## src/rtl/wb_approx_mul_v2.sv

```systemverilog
// Wishbone-attached approximate multiplier: operand/control registers, a STAGES-deep
// multiply pipeline with optional low-bit truncation, sticky status and a level interrupt.
module wb_approx_mul_v2 #(
  parameter int unsigned WIDTH     = 16,
  parameter int unsigned STAGES    = 2,
  parameter logic [31:0] BASE_ADDR = 32'h3000_0000
) (
  input  logic        wb_clk_i,
  input  logic        wb_rst_i,
  input  logic        wbs_cyc_i,
  input  logic        wbs_stb_i,
  input  logic        wbs_we_i,
  input  logic [3:0]  wbs_sel_i,
  input  logic [31:0] wbs_adr_i,
  input  logic [31:0] wbs_dat_i,
  output logic        wbs_ack_o,
  output logic [31:0] wbs_dat_o,
  output logic        irq
);

  localparam int unsigned PW     = 2 * WIDTH;
  localparam int unsigned KW     = 4;
  localparam int unsigned PIPE_N = (STAGES > 1) ? STAGES - 1 : 1;
  localparam logic [KW-1:0] K_MAX = KW'(WIDTH - 1);

  localparam logic [7:0] OFF_OPA    = 8'h00;
  localparam logic [7:0] OFF_OPB    = 8'h04;
  localparam logic [7:0] OFF_CTRL   = 8'h08;
  localparam logic [7:0] OFF_STATUS = 8'h0C;
  localparam logic [7:0] OFF_RES_LO = 8'h10;
  localparam logic [7:0] OFF_RES_HI = 8'h14;

  // Architectural registers
  logic [WIDTH-1:0] opa_q, opb_q;
  logic             mode_q, sgn_q, irq_en_q;
  logic [KW-1:0]    k_q;
  logic             err_q, done_q;
  logic [63:0]      result_q;

  // Operation in flight
  logic [STAGES-1:0] v_q;
  logic [WIDTH-1:0]  op_a_q, op_b_q;
  logic              op_sgn_q;
  logic [PW-1:0]     pipe_q [PIPE_N];

  // Next-state values
  logic [WIDTH-1:0]  opa_d, opb_d, op_a_d, op_b_d;
  logic              mode_d, sgn_d, irq_en_d, err_d, done_d, op_sgn_d;
  logic [KW-1:0]     k_d;
  logic [63:0]       result_d;
  logic [STAGES-1:0] v_d;
  logic              ack_d, irq_d;
  logic [31:0]       dat_d;

  // Bus decode
  logic             req_c, wr_c, rd_c, busy_c, start_c, accept_c;
  logic [7:0]       off_c;
  logic [31:0]      lane32_c;
  logic [WIDTH-1:0] lane_c, opa_w_c, opb_w_c, tmask_c;
  logic             mode_w_c, sgn_w_c, irq_en_w_c;
  logic [KW-1:0]    k_w_c, kk_c;
  logic [PW-1:0]    ext_a_c, ext_b_c, prod_c, tail_c;
  logic [63:0]      res_ext_c;
  logic [31:0]      status_c, ctrl_c, rdata_c;
  logic             unused_c;

  assign req_c    = wbs_cyc_i & wbs_stb_i & (wbs_adr_i[31:8] == BASE_ADDR[31:8]) & ~wbs_ack_o;
  assign wr_c     = req_c & wbs_we_i;
  assign rd_c     = req_c & ~wbs_we_i;
  assign off_c    = wbs_adr_i[7:0];
  assign busy_c   = |v_q;
  assign start_c  = wr_c & (off_c == OFF_CTRL) & wbs_sel_i[0] & wbs_dat_i[0];
  assign accept_c = start_c & ~busy_c;

  assign lane32_c = {{8{wbs_sel_i[3]}}, {8{wbs_sel_i[2]}}, {8{wbs_sel_i[1]}}, {8{wbs_sel_i[0]}}};
  assign lane_c   = lane32_c[WIDTH-1:0];
  assign opa_w_c  = (opa_q & ~lane_c) | (wbs_dat_i[WIDTH-1:0] & lane_c);
  assign opb_w_c  = (opb_q & ~lane_c) | (wbs_dat_i[WIDTH-1:0] & lane_c);

  // Control fields as they stand after this write (start uses the freshly written ones)
  assign mode_w_c   = wbs_sel_i[0] ? wbs_dat_i[1]   : mode_q;
  assign sgn_w_c    = wbs_sel_i[0] ? wbs_dat_i[3]   : sgn_q;
  assign k_w_c      = wbs_sel_i[0] ? wbs_dat_i[7:4] : k_q;
  assign irq_en_w_c = wbs_sel_i[1] ? wbs_dat_i[8]   : irq_en_q;

  assign kk_c    = (k_w_c > K_MAX) ? K_MAX : k_w_c;
  assign tmask_c = {WIDTH{1'b1}} << kk_c;

  assign unused_c = ^{wbs_dat_i, wbs_sel_i, lane32_c};

  // Multiply: sign/zero extension to 2*WIDTH makes the truncated product correct for both modes
  assign ext_a_c = {{WIDTH{op_sgn_q & op_a_q[WIDTH-1]}}, op_a_q};
  assign ext_b_c = {{WIDTH{op_sgn_q & op_b_q[WIDTH-1]}}, op_b_q};
  assign prod_c  = ext_a_c * ext_b_c;

  generate
    if (STAGES == 1) begin : g_tail_direct
      assign tail_c = prod_c;
    end else begin : g_tail_pipe
      assign tail_c = pipe_q[STAGES-2];
    end
  endgenerate

  assign res_ext_c = {{(64-PW){op_sgn_q & tail_c[PW-1]}}, tail_c};

  assign status_c = {29'b0, err_q, done_q, busy_c};
  assign ctrl_c   = {23'b0, irq_en_q, k_q, sgn_q, 1'b0, mode_q, 1'b0};

  // Read mux
  always_comb begin
    rdata_c = '0;
    case (off_c)
      OFF_OPA:    rdata_c = 32'(opa_q);
      OFF_OPB:    rdata_c = 32'(opb_q);
      OFF_CTRL:   rdata_c = ctrl_c;
      OFF_STATUS: rdata_c = status_c;
      OFF_RES_LO: rdata_c = result_q[31:0];
      OFF_RES_HI: rdata_c = result_q[63:32];
      default:    rdata_c = '0;
    endcase
  end

  // Next-state logic
  always_comb begin
    opa_d    = opa_q;
    opb_d    = opb_q;
    mode_d   = mode_q;
    sgn_d    = sgn_q;
    k_d      = k_q;
    irq_en_d = irq_en_q;
    err_d    = err_q;
    done_d   = done_q;
    result_d = result_q;
    op_a_d   = op_a_q;
    op_b_d   = op_b_q;
    op_sgn_d = op_sgn_q;
    v_d      = v_q << 1;
    v_d[0]   = accept_c;
    ack_d    = req_c;
    dat_d    = rd_c ? rdata_c : '0;

    if (wr_c) begin
      case (off_c)
        OFF_OPA: opa_d = opa_w_c;
        OFF_OPB: opb_d = opb_w_c;
        OFF_CTRL: begin
          mode_d   = mode_w_c;
          sgn_d    = sgn_w_c;
          k_d      = k_w_c;
          irq_en_d = irq_en_w_c;
        end
        OFF_STATUS: if (wbs_sel_i[0] && wbs_dat_i[2]) err_d = 1'b0;
        default: ;
      endcase
    end

    if (start_c && busy_c) err_d = 1'b1;

    if (accept_c) begin
      op_a_d   = mode_w_c ? (opa_q & tmask_c) : opa_q;
      op_b_d   = mode_w_c ? (opb_q & tmask_c) : opb_q;
      op_sgn_d = sgn_w_c;
    end

    // Completion wins over a same-cycle clear
    if (accept_c || (rd_c && (off_c == OFF_RES_LO))) done_d = 1'b0;
    if (v_q[STAGES-1]) begin
      done_d   = 1'b1;
      result_d = res_ext_c;
    end

    irq_d = done_d & irq_en_d;
  end

  always_ff @(posedge wb_clk_i) begin
    if (wb_rst_i) begin
      opa_q     <= '0;
      opb_q     <= '0;
      mode_q    <= 1'b0;
      sgn_q     <= 1'b0;
      k_q       <= '0;
      irq_en_q  <= 1'b0;
      err_q     <= 1'b0;
      done_q    <= 1'b0;
      result_q  <= '0;
      op_a_q    <= '0;
      op_b_q    <= '0;
      op_sgn_q  <= 1'b0;
      v_q       <= '0;
      wbs_ack_o <= 1'b0;
      wbs_dat_o <= '0;
      irq       <= 1'b0;
      for (int i = 0; i < int'(PIPE_N); i++) pipe_q[i] <= '0;
    end else begin
      opa_q     <= opa_d;
      opb_q     <= opb_d;
      mode_q    <= mode_d;
      sgn_q     <= sgn_d;
      k_q       <= k_d;
      irq_en_q  <= irq_en_d;
      err_q     <= err_d;
      done_q    <= done_d;
      result_q  <= result_d;
      op_a_q    <= op_a_d;
      op_b_q    <= op_b_d;
      op_sgn_q  <= op_sgn_d;
      v_q       <= v_d;
      wbs_ack_o <= ack_d;
      wbs_dat_o <= dat_d;
      irq       <= irq_d;
      pipe_q[0] <= prod_c;
      for (int i = 1; i < int'(PIPE_N); i++) pipe_q[i] <= pipe_q[i-1];
    end
  end

endmodule
```

## config.mk

```make
export PLATFORM = ihp-sg13g2
export DESIGN_NAME = wb_approx_mul_v2
export DESIGN_NICKNAME = d
export VERILOG_FILES = /design/src/rtl/wb_approx_mul_v2.sv
export SDC_FILE = /design/constraint.sdc
export NUM_CORES = 1
export LEC_CHECK = 0
export BUFFER_PORTS_ARGS = -buffer_cell sg13g2_buf_1
export CAP_MARGIN = 20
export CORE_ASPECT_RATIO = 1.5
export CORE_MARGIN = 20
export CORE_UTILIZATION = 35
export CTS_CLUSTER_DIAMETER = 150
export DETAILED_ROUTE_END_ITERATION = 8
export GPL_TIMING_DRIVEN = 1
export PLACE_DENSITY_LB_ADDON = 0.05
export SETUP_SLACK_MARGIN = 0.15
export SLEW_MARGIN = 15
export SYNTH_ARGS = -nofsm -noshare
export SYNTH_HDL_FRONTEND = slang
export SYNTH_SLANG_ARGS = --single-unit
```

## constraint.sdc

```tcl
create_clock -name wb_clk_i -period 4.1 [get_ports wb_clk_i]
set_clock_uncertainty 0.15 [all_clocks]
set_input_delay 0.615 -clock wb_clk_i [delete_from_list [all_inputs] [get_ports wb_clk_i]]
set_output_delay 0.615 -clock wb_clk_i [all_outputs]
set_load 0.005 [all_outputs]
```

Yosys cells after proc, flatten, opt, wreduce, memory -nomap -nowiden
Memory sizes are Yosys's and may differ from the RTL's.
Cells that the tools add are included.

storage, ports and cells
  memories = 1
  bits in writable memories = 32
  logic and storage cells = 85
  output and inout port bits = 34
  register bits after elaboration = 143

memories
  memory  words  bits a word  read ports  clocked after memory_dff  wr ports  RTL line  source
  pipe_q  1      32           1           0                         1         44        logic [PW-1:0] pipe_q [PIPE_N];

cells by class
  shift-type cells = 1
  $mul = 1
  multiplexer cells = 20
  bitwise gates (word level) = 25
  reductions and logical operators = 15
  eq/ne operators = 6

operator list
  cell                                                                 number
  32-bit one-hot mux with 6 select lines                               1
  16-bit bitwise AND                                                   5
  17-bit by 17-bit multiplier with 32-bit output                       1
  16-bit 2-to-1 mux                                                    2
  32-bit 2-to-1 mux                                                    1
  16-bit bitwise OR                                                    2
  32-bit OR reduction                                                  1
  24-bit by 22-bit == test with 1-bit output, second input constant    1
  8-bit by 4-bit == test with 1-bit output, second input constant      2
  8-bit by 5-bit == test with 1-bit output, second input constant      2
  16-bit NOT                                                           1
  16-bit by 4-bit left shift with 16-bit output, first input constant  1
  1-bit 2-to-1 mux                                                     15
  1-bit bitwise AND                                                    13
  8-bit by 3-bit == test with 1-bit output, second input constant      1
  8-bit logical NOT                                                    1
  2-bit AND reduction                                                  3
  2-bit nonzero test                                                   3
  4-bit 2-to-1 mux                                                     1
  1-bit NOT                                                            4
  2-bit OR reduction                                                   2
  1-bit logical AND                                                    3
  3-bit AND reduction                                                  1
  1-bit logical OR                                                     1

Longest topological paths before layout
Gate-level depths: netlist of run 1.

  depth in word-level cells = 12
  gate-level depth with buffers = 32
  gate-level depth less buffers = 26

Worst setup path before layout of run 1
OpenSTA, ideal clock, no wires.

  kind = register to register
  from = register op_a_q[5]
  to = memory pipe_q[0][31] (netlist name)
  period minus slack after synthesis = 3835 ps
  stages on the path, launching flop included = 28
  setup slack = 265 ps
  arrival time = 3559 ps
  path buffers = 1
  data required time = 3824 ps
  cells stage by stage = dfrbpq_1 -> buf_16 -> nand2_2 -> xor2_1 -> xor2_1 -> xnor2_1 -> xnor2_1 -> xor2_1 -> nor2_2 -> xnor2_1 -> mux2_1 -> and4_2 -> a21oi_2 -> nand2b_2 -> or4_1 -> o21ai_1 -> a22oi_1 -> o21ai_1 -> a21o_2 -> a21o_2 -> nand3_1 -> a21oi_2 -> o21ai_1 -> a21oi_2 -> o21ai_1 -> a221oi_1 -> or3_1 -> a21oi_2

on the way
  cells in the longest elaborated chain, start to end = 2

ends and longest elaborated chain
  element                                         RTL line  source
  start, declared                                 42        logic [WIDTH-1:0] op_a_q, op_b_q;
  start signal, assigned                          204       op_a_q <= op_a_d;
  17-bit by 17-bit multiplier with 32-bit output  94        assign prod_c = ext_a_c * ext_b_c;
  32-bit 2-to-1 mux (no line)                     n/a
  end, declared                                   44

Every way passes these cells.

Final worst setup path of run 1
  from = register op_b_q[7]
  to = memory pipe_q[0][28] (netlist name)

on the way
  cells in the longest elaborated chain, start to end = 2

ends and longest elaborated chain
  element                                         RTL line  source
  start, declared                                 42
  start signal, assigned                          205       op_b_q <= op_b_d;
  17-bit by 17-bit multiplier with 32-bit output  94
  32-bit 2-to-1 mux (no line)                     n/a

Every way passes these cells.

==> impl_metrics.py, run 1 <==
metrics = {
    "status": {
        "status": "finished, violations left",
        "violations": "fanout limit, setup timing",
    },
    "floorplan": {
        "dieHeight_um": 444,
        "rows": 106,
        "fp.coreArea_um2": 108000,
        "die_area_um2": 137000,
        "die_x_um": 309,
        "nWellTaps": 0,
        "io_pins": 107,
        "start_util": 0.353,
    },
    "sta": {
        "setup_viol": 9,
        "rsz0062_at_grt": "true",
        "slew_headroom": 0.712,
        "maxSlewViolCount": 0,
        "min_period_ns": 4.49,
        "max_freq_mhz": 223,
        "hold_ws_ns": 0.123,
        "worst_pin_slew_ns": 0.723,
        "finalSetupTns_ns": -2.58,
        "timing.final.ws_setup_ns": -0.386,
        "hold_viol": 0,
        "period_share": 1.09,
        "drv_fanout": 1,
    },
    "synthesis": {
        "yosysTopAreaCellShare": 0.226,
        "synthesis.area_um2": 38000,
        "syn_avg_cell_area_um2": 12.2,
        "netlist_instances": 3122,
        "ys_ff_latch": 175,
        "yosysWarnings": 1,
        "synth_top_area_cell": "dfrbpq_1",
        "synth-main-ff-cell": "dfrbpq_1",
        "synth-seq-area-share": 0.226,
        "ys_types": 41,
        "ys_top_cells_by_area": "dfrbpq_1 23%, xnor2_1 16%, nand2_1 10%, a21oi_1 6.4%, o21ai_1 5.8%",
    },
    "finish": {
        "final_cell_mix": "940 x buf_1, 526 x nand2_1, 431 x xnor2_1",
        "nFillCells": 6975,
        "area_delta_synth_final_pct": 26.3,
        "drive_gt1_frac": 0.0621,
        "multi_input_area_um2": 26400,
        "final_common_cell": "buf_1",
        "fin_nets": 4249,
        "n_antenna_cell": 0,
        "ff_latch_area_um2": 8590,
    },
    "global_route": {
        "grt_max_degree": 17,
        "grt_pass1_wl_um": 153000,
        "grt_pass1_vias": 22115,
        "track_usage": 0.0949,
        "overflow": 0,
        "antenna_found_initial": 1,
    },
    "min_path": {
        "hold_class": "reg2reg",
        "holdPathStages": 1,
    },
    "worst_setup_path": {
        "crit_path_end": "pipe_q[0][28]",
        "worstPathArrival_ns": 4.51,
        "crit_family": "compound AO/OA/AOI/OAI gates",
        "timing.rr.end": "pipe_q[0][28]",
        "crit_required_ns": 4.12,
        "crit_type": "reg2reg",
        "timing.critical_path.buf_inv": 12,
        "reg2reg_depth": 37,
        "worstSetupStartpointType": "flop",
        "rr_startpoint": "op_b_q[7]",
        "cpMostUsedCell": "buf_2",
        "end_kind": "flop",
        "cp_num_cells": 37,
        "crit_path_max_fanout": 7,
        "reg2reg_slack_ns": -0.39,
        "cpPeakStageDelay_ns": 0.20,
        "crit_path_start": "op_b_q[7]",
        "slowest_stage": "or4_1",
    },
    "route": {
        "ant_nets": 0,
        "wl_metal3_um": 34600,
        "drtIter0Drc": 1291,
        "drt_wl_total_um": 101000,
        "dr_wl_metal4_um": 4940,
        "drc": 0,
        "post_drt_wl_per_cell_um": 24.1,
        "via_per_inst": 5.49,
        "vias": 23005,
        "drt-metal2-wl_um": 61400,
        "dr.pass1.iters": 4,
    },
    "clock_tree": {
        "h-tree-depth": 5,
        "insertion_delay_ns": 0.29,
        "cts_tree": "done",
        "clk_pin_slew_ns": 0.02,
        "clk_path_buf_depth": 3,
        "cts_sinks": 175,
        "cts_buffers": 49,
        "cts-root-buf": "buf_16",
    },
    "pwr": {
        "power_density_nw_per_um2": 100,
        "peakVddDrop_mv": 3.46,
        "leakage_nw": 3920,
    },
    "placement": {
        "place_hpwl_um": 85900,
        "numPortBuffers": 88,
        "finalWeightedCongestion": 0.459,
        "dp_slack_ns": -0.477,
    },
    "job": {
        "drv_cap": 0,
    },
}
## layer usage
layer,vias to the layer above,global-route usage,part of all wire
Metal1,12300,-,-
Metal3,548,0.119,0.34
Metal5,-,0,0
Metal4,0,0.00663,0.049
Metal2,10157,0.269,0.61
## cell families after synthesis
group / count (synthesis) / synth area share
simple gates: 1296 / 0.280
compound gates: 681 / 0.177
xor+xnor: 567 / 0.217
buf+inv: 364 / 0.0819
flops: 175 / 0.226
mux: 38 / 0.0187
other cells: 1 / 0.000191
## what timing repair did
action | CTS | global route
hold buffers | 0 | 0
gates resized for setup | 16 | 29
pin swaps | 50 | 65
setup buffers | 35 | 19
endpoints found under the setup margin | 9 | 13
## layout make-up
cell class,instances,share of cell area
multi-input cells,2582,0.550
repair buffers,1101,0.187
flip-flops and latches,175,0.179
clock buffers,49,0.0463
tie cells,175,0.0265
inverters,92,0.0104
clock inverters,15,0.00170
## Yosys cell counts (27+ instances only)
cell / n
nor2_1: 243
nand2b_1: 116
o21ai_1: 243
xnor2_1: 431
and2_1: 78
buf_2: 47
mux2_1: 37
xor2_1: 136
a22oi_1: 80
buf_4: 27
nand4_1: 29
a21o_1: 51
a221oi_1: 27
nand2_1: 530
or2_1: 70
nor3_1: 28
dfrbpq_1: 175
nand3_1: 68
nor2b_1: 67
inv_1: 92
buf_1: 179
a21oi_1: 270
## report_power, final
group	internal (mW)	switching, mW
clock network	1.74	0.676
logic	0.0175	0.0525
registers	2.32	0.0000000000968
total	4.07	0.728
## registers in the layout, indices dropped and copies added, names as in the netlist
register / flops
wbs_ack_o: 1
v_q: 2
result_q: 33
mode_q: 1
wbs_dat_o: 32
irq_en_q: 1
op_a_q: 16
opa_q: 16
op_b_q: 16
op_sgn_q: 1
sgn_q: 1
k_q: 4
err_q: 1
irq: 1
opb_q: 16
done_q: 1
pipe_q: 32
## worst reg2reg max path: cells and delay by family (launching register included)
| family | cells | stage delay, ns |
|---|---|---|
| buffers and inverters | 12 | 1.22 |
| AO/OA/AOI/OAI | 13 | 1.39 |
| multiplexers | 1 | 0.18 |
| flip-flops | 1 | 0.18 |
| AND/OR/NAND/NOR | 6 | 0.64 |
| XOR/XNOR | 5 | 0.64 |
## stage by stage
step / total power [mW] / utilization / instances / cell area (um^2)
global placement: 2.40 / 0.419 / 4071 / 45200
detailed placement: 2.40 / 0.419 / 4071 / 45200
floorplan: 2.37 / - / 3296 / 39300
finish: 4.81 / 0.446 / 4189 / 48000
global route: 4.92 / 0.446 / 4189 / 48000
CTS: 4.82 / 0.444 / 4170 / 47800
## how the worst min path moves through the flow
stage | from | end | slack, ns
after floorplan | v_q[0] | v_q[1] | 0.11
after global placement | pipe_q[0][3] | result_q[3] | 0.12
after detailed placement | v_q[0] | v_q[1] | 0.12
after CTS | v_q[0] | v_q[1] | 0.11
after global routing | v_q[0] | v_q[1] | 0.13
final | v_q[0] | v_q[1] | 0.12
Power figures use the tool's default switching activity.
==> run 2: changes to the inputs <==
--- a/config.mk
+++ b/config.mk
@@ -14,6 +14,7 @@
 export DETAILED_ROUTE_END_ITERATION = 8
 export GPL_TIMING_DRIVEN = 1
 export PLACE_DENSITY_LB_ADDON = 0.05
+export REMOVE_ABC_BUFFERS = 1
 export SETUP_SLACK_MARGIN = 0.15
 export SLEW_MARGIN = 15
 export SYNTH_ARGS = -nofsm -noshare
==> impl_metrics.py, run 2 (same netlist as run 1, synthesis figures left out) <==
metrics = {
    "placement": {
        "finalWeightedCongestion": 0.461,
        "numPortBuffers": 88,
        "dp_cells": 4031,
        "place_hpwl_um": 83400,
        "dp_slack_ns": -0.556,
        "dpl_cell_area_um2": 45200,
    },
    "pwr": {
        "peakVddDrop_mv": 3.12,
        "power_mw": 4.80,
        "leakage_nw": 3880,
        "power_density_nw_per_um2": 98.0,
    },
    "route": {
        "drt_wl_total_um": 99500,
        "drtIter0Drc": 1110,
        "wl_metal3_um": 40000,
        "drt-metal2-wl_um": 55100,
        "dr.pass1.iters": 4,
        "drc": 0,
        "vias": 23062,
        "post_drt_wl_per_cell_um": 23.5,
        "dr_wl_metal4_um": 4290,
        "via_per_inst": 5.45,
        "ant_nets": 0,
    },
    "floorplan": {
        "rows": 106,
        "nWellTaps": 0,
        "start_util": 0.353,
        "dieHeight_um": 444,
        "die_area_um2": 137000,
        "io_pins": 107,
        "fp.coreArea_um2": 108000,
        "die_x_um": 309,
    },
    "global_route": {
        "grt_max_degree": 17,
        "track_usage": 0.0942,
        "grt_pass1_vias": 22503,
        "antenna_found_initial": 1,
        "overflow": 0,
        "grt_pass1_wl_um": 152000,
    },
    "worst_setup_path": {
        "worstPathArrival_ns": 4.71,
        "crit_required_ns": 4.10,
        "slowest_stage": "dfrbpq_2",
        "cpPeakStageDelay_ns": 0.23,
        "crit_path_max_fanout": 5,
        "worstSetupStartpointType": "flop",
        "crit_type": "reg2reg",
        "timing.critical_path.buf_inv": 32,
        "end_kind": "flop",
        "cpMostUsedCell": "buf_1",
        "crit_family": "buffers and inverters",
    },
    "clock_tree": {
        "h-tree-depth": 5,
        "cts_buffers": 49,
        "cts-root-buf": "buf_16",
        "clk_pin_slew_ns": 0.02,
        "cts_sinks": 175,
        "insertion_delay_ns": 0.31,
        "clk_path_buf_depth": 3,
        "cts_tree": "done",
    },
    "min_path": {
        "hold_class": "reg2reg",
    },
    "sta": {
        "maxSlewViolCount": 0,
        "worst_pin_slew_ns": 0.586,
        "hold_ws_ns": 0.127,
        "hold_viol": 0,
        "rsz0062_at_grt": "true",
        "period_share": 1.15,
        "timing.final.ws_setup_ns": -0.611,
        "finalSetupTns_ns": -3.97,
        "max_freq_mhz": 212,
        "slew_headroom": 0.766,
        "drv_fanout": 1,
        "setup_viol": 11,
        "min_period_ns": 4.71,
    },
    "finish": {
        "top_register": "result_q",
        "final_common_cell": "buf_1",
        "postLayoutCellArea_um2": 49000,
        "area_delta_synth_final_pct": 29.0,
        "drive_gt1_frac": 0.0721,
        "final_cell_mix": "946 x buf_1, 525 x nand2_1, 431 x xnor2_1",
        "n_antenna_cell": 0,
        "fin_nets": 4289,
        "utilization": 0.455,
        "largest_register_ffs": 33,
        "nFillCells": 6928,
        "fin_cells": 4229,
        "top_regs": "result_q (33), pipe_q (32), wbs_dat_o (32)",
    },
    "status": {
        "status": "finished, violations left",
        "violations": "fanout limit, setup timing",
    },
    "job": {
        "drv_cap": 0,
    },
}
run 2: cell types whose count changed in the layout (fill, tap and decap cells not counted), moves of 3 or more:
cell     previous run  this run
buf_8              40        61
buf_2             104       108
nor3_1             28        25
buf_16             49        57
nor3_2              1         4
buf_1             940       946
a21oi_1           265       259
a21oi_2            13        19
run 2: path summary, 6_finish.rpt:
check,startpoint,endpoint,slack (ns),depth (start not counted)
hold reg to reg,pipe_q[0][17],result_q[17],0.13,2
setup reg to reg,op_a_q[3],pipe_q[0][14],-0.61,46
hold / removal,pipe_q[0][17],result_q[17],0.13,2
setup / recovery,op_a_q[3],pipe_q[0][14],-0.61,46
run 2: per-layer routing:
metal	share of wire	GRT usage
Metal4	0.043	0.00221
Metal3	0.40	0.138
Metal2	0.55	0.246
Metal5	0.00056	0
run 2: worst min-delay path, cell delays in order, from the launching register on:
cell and delay (ns):
dfrbpq_1 0.16, nand2_1 0.03, a21oi_1 0.05
run 2: where the power goes:
part           internal, mW  total [mW]    switching, mW
Combinational        0.0176      0.0701           0.0519
Clock                  1.74        2.42            0.672
Sequential             2.32        2.32  0.0000000000820
run 2: layout make-up:
class / instances / area [um^2] / share of cell area
clock buffer: 49 / 2220 / 0.0454
clock inverter: 15 / 81.6 / 0.00167
multi-input combinational: 2582 / 26400 / 0.539
timing repair buffer: 1141 / 9910 / 0.202
sequential: 175 / 8590 / 0.175
inverter: 92 / 501 / 0.0102
tie: 175 / 1270 / 0.0259
run 2: what timing repair did:
item,CTS,global route
pin swaps,103,46
setup buffers,116,18
hold buffers,0,0
endpoints found under the setup margin,11,16
resized for setup,72,24
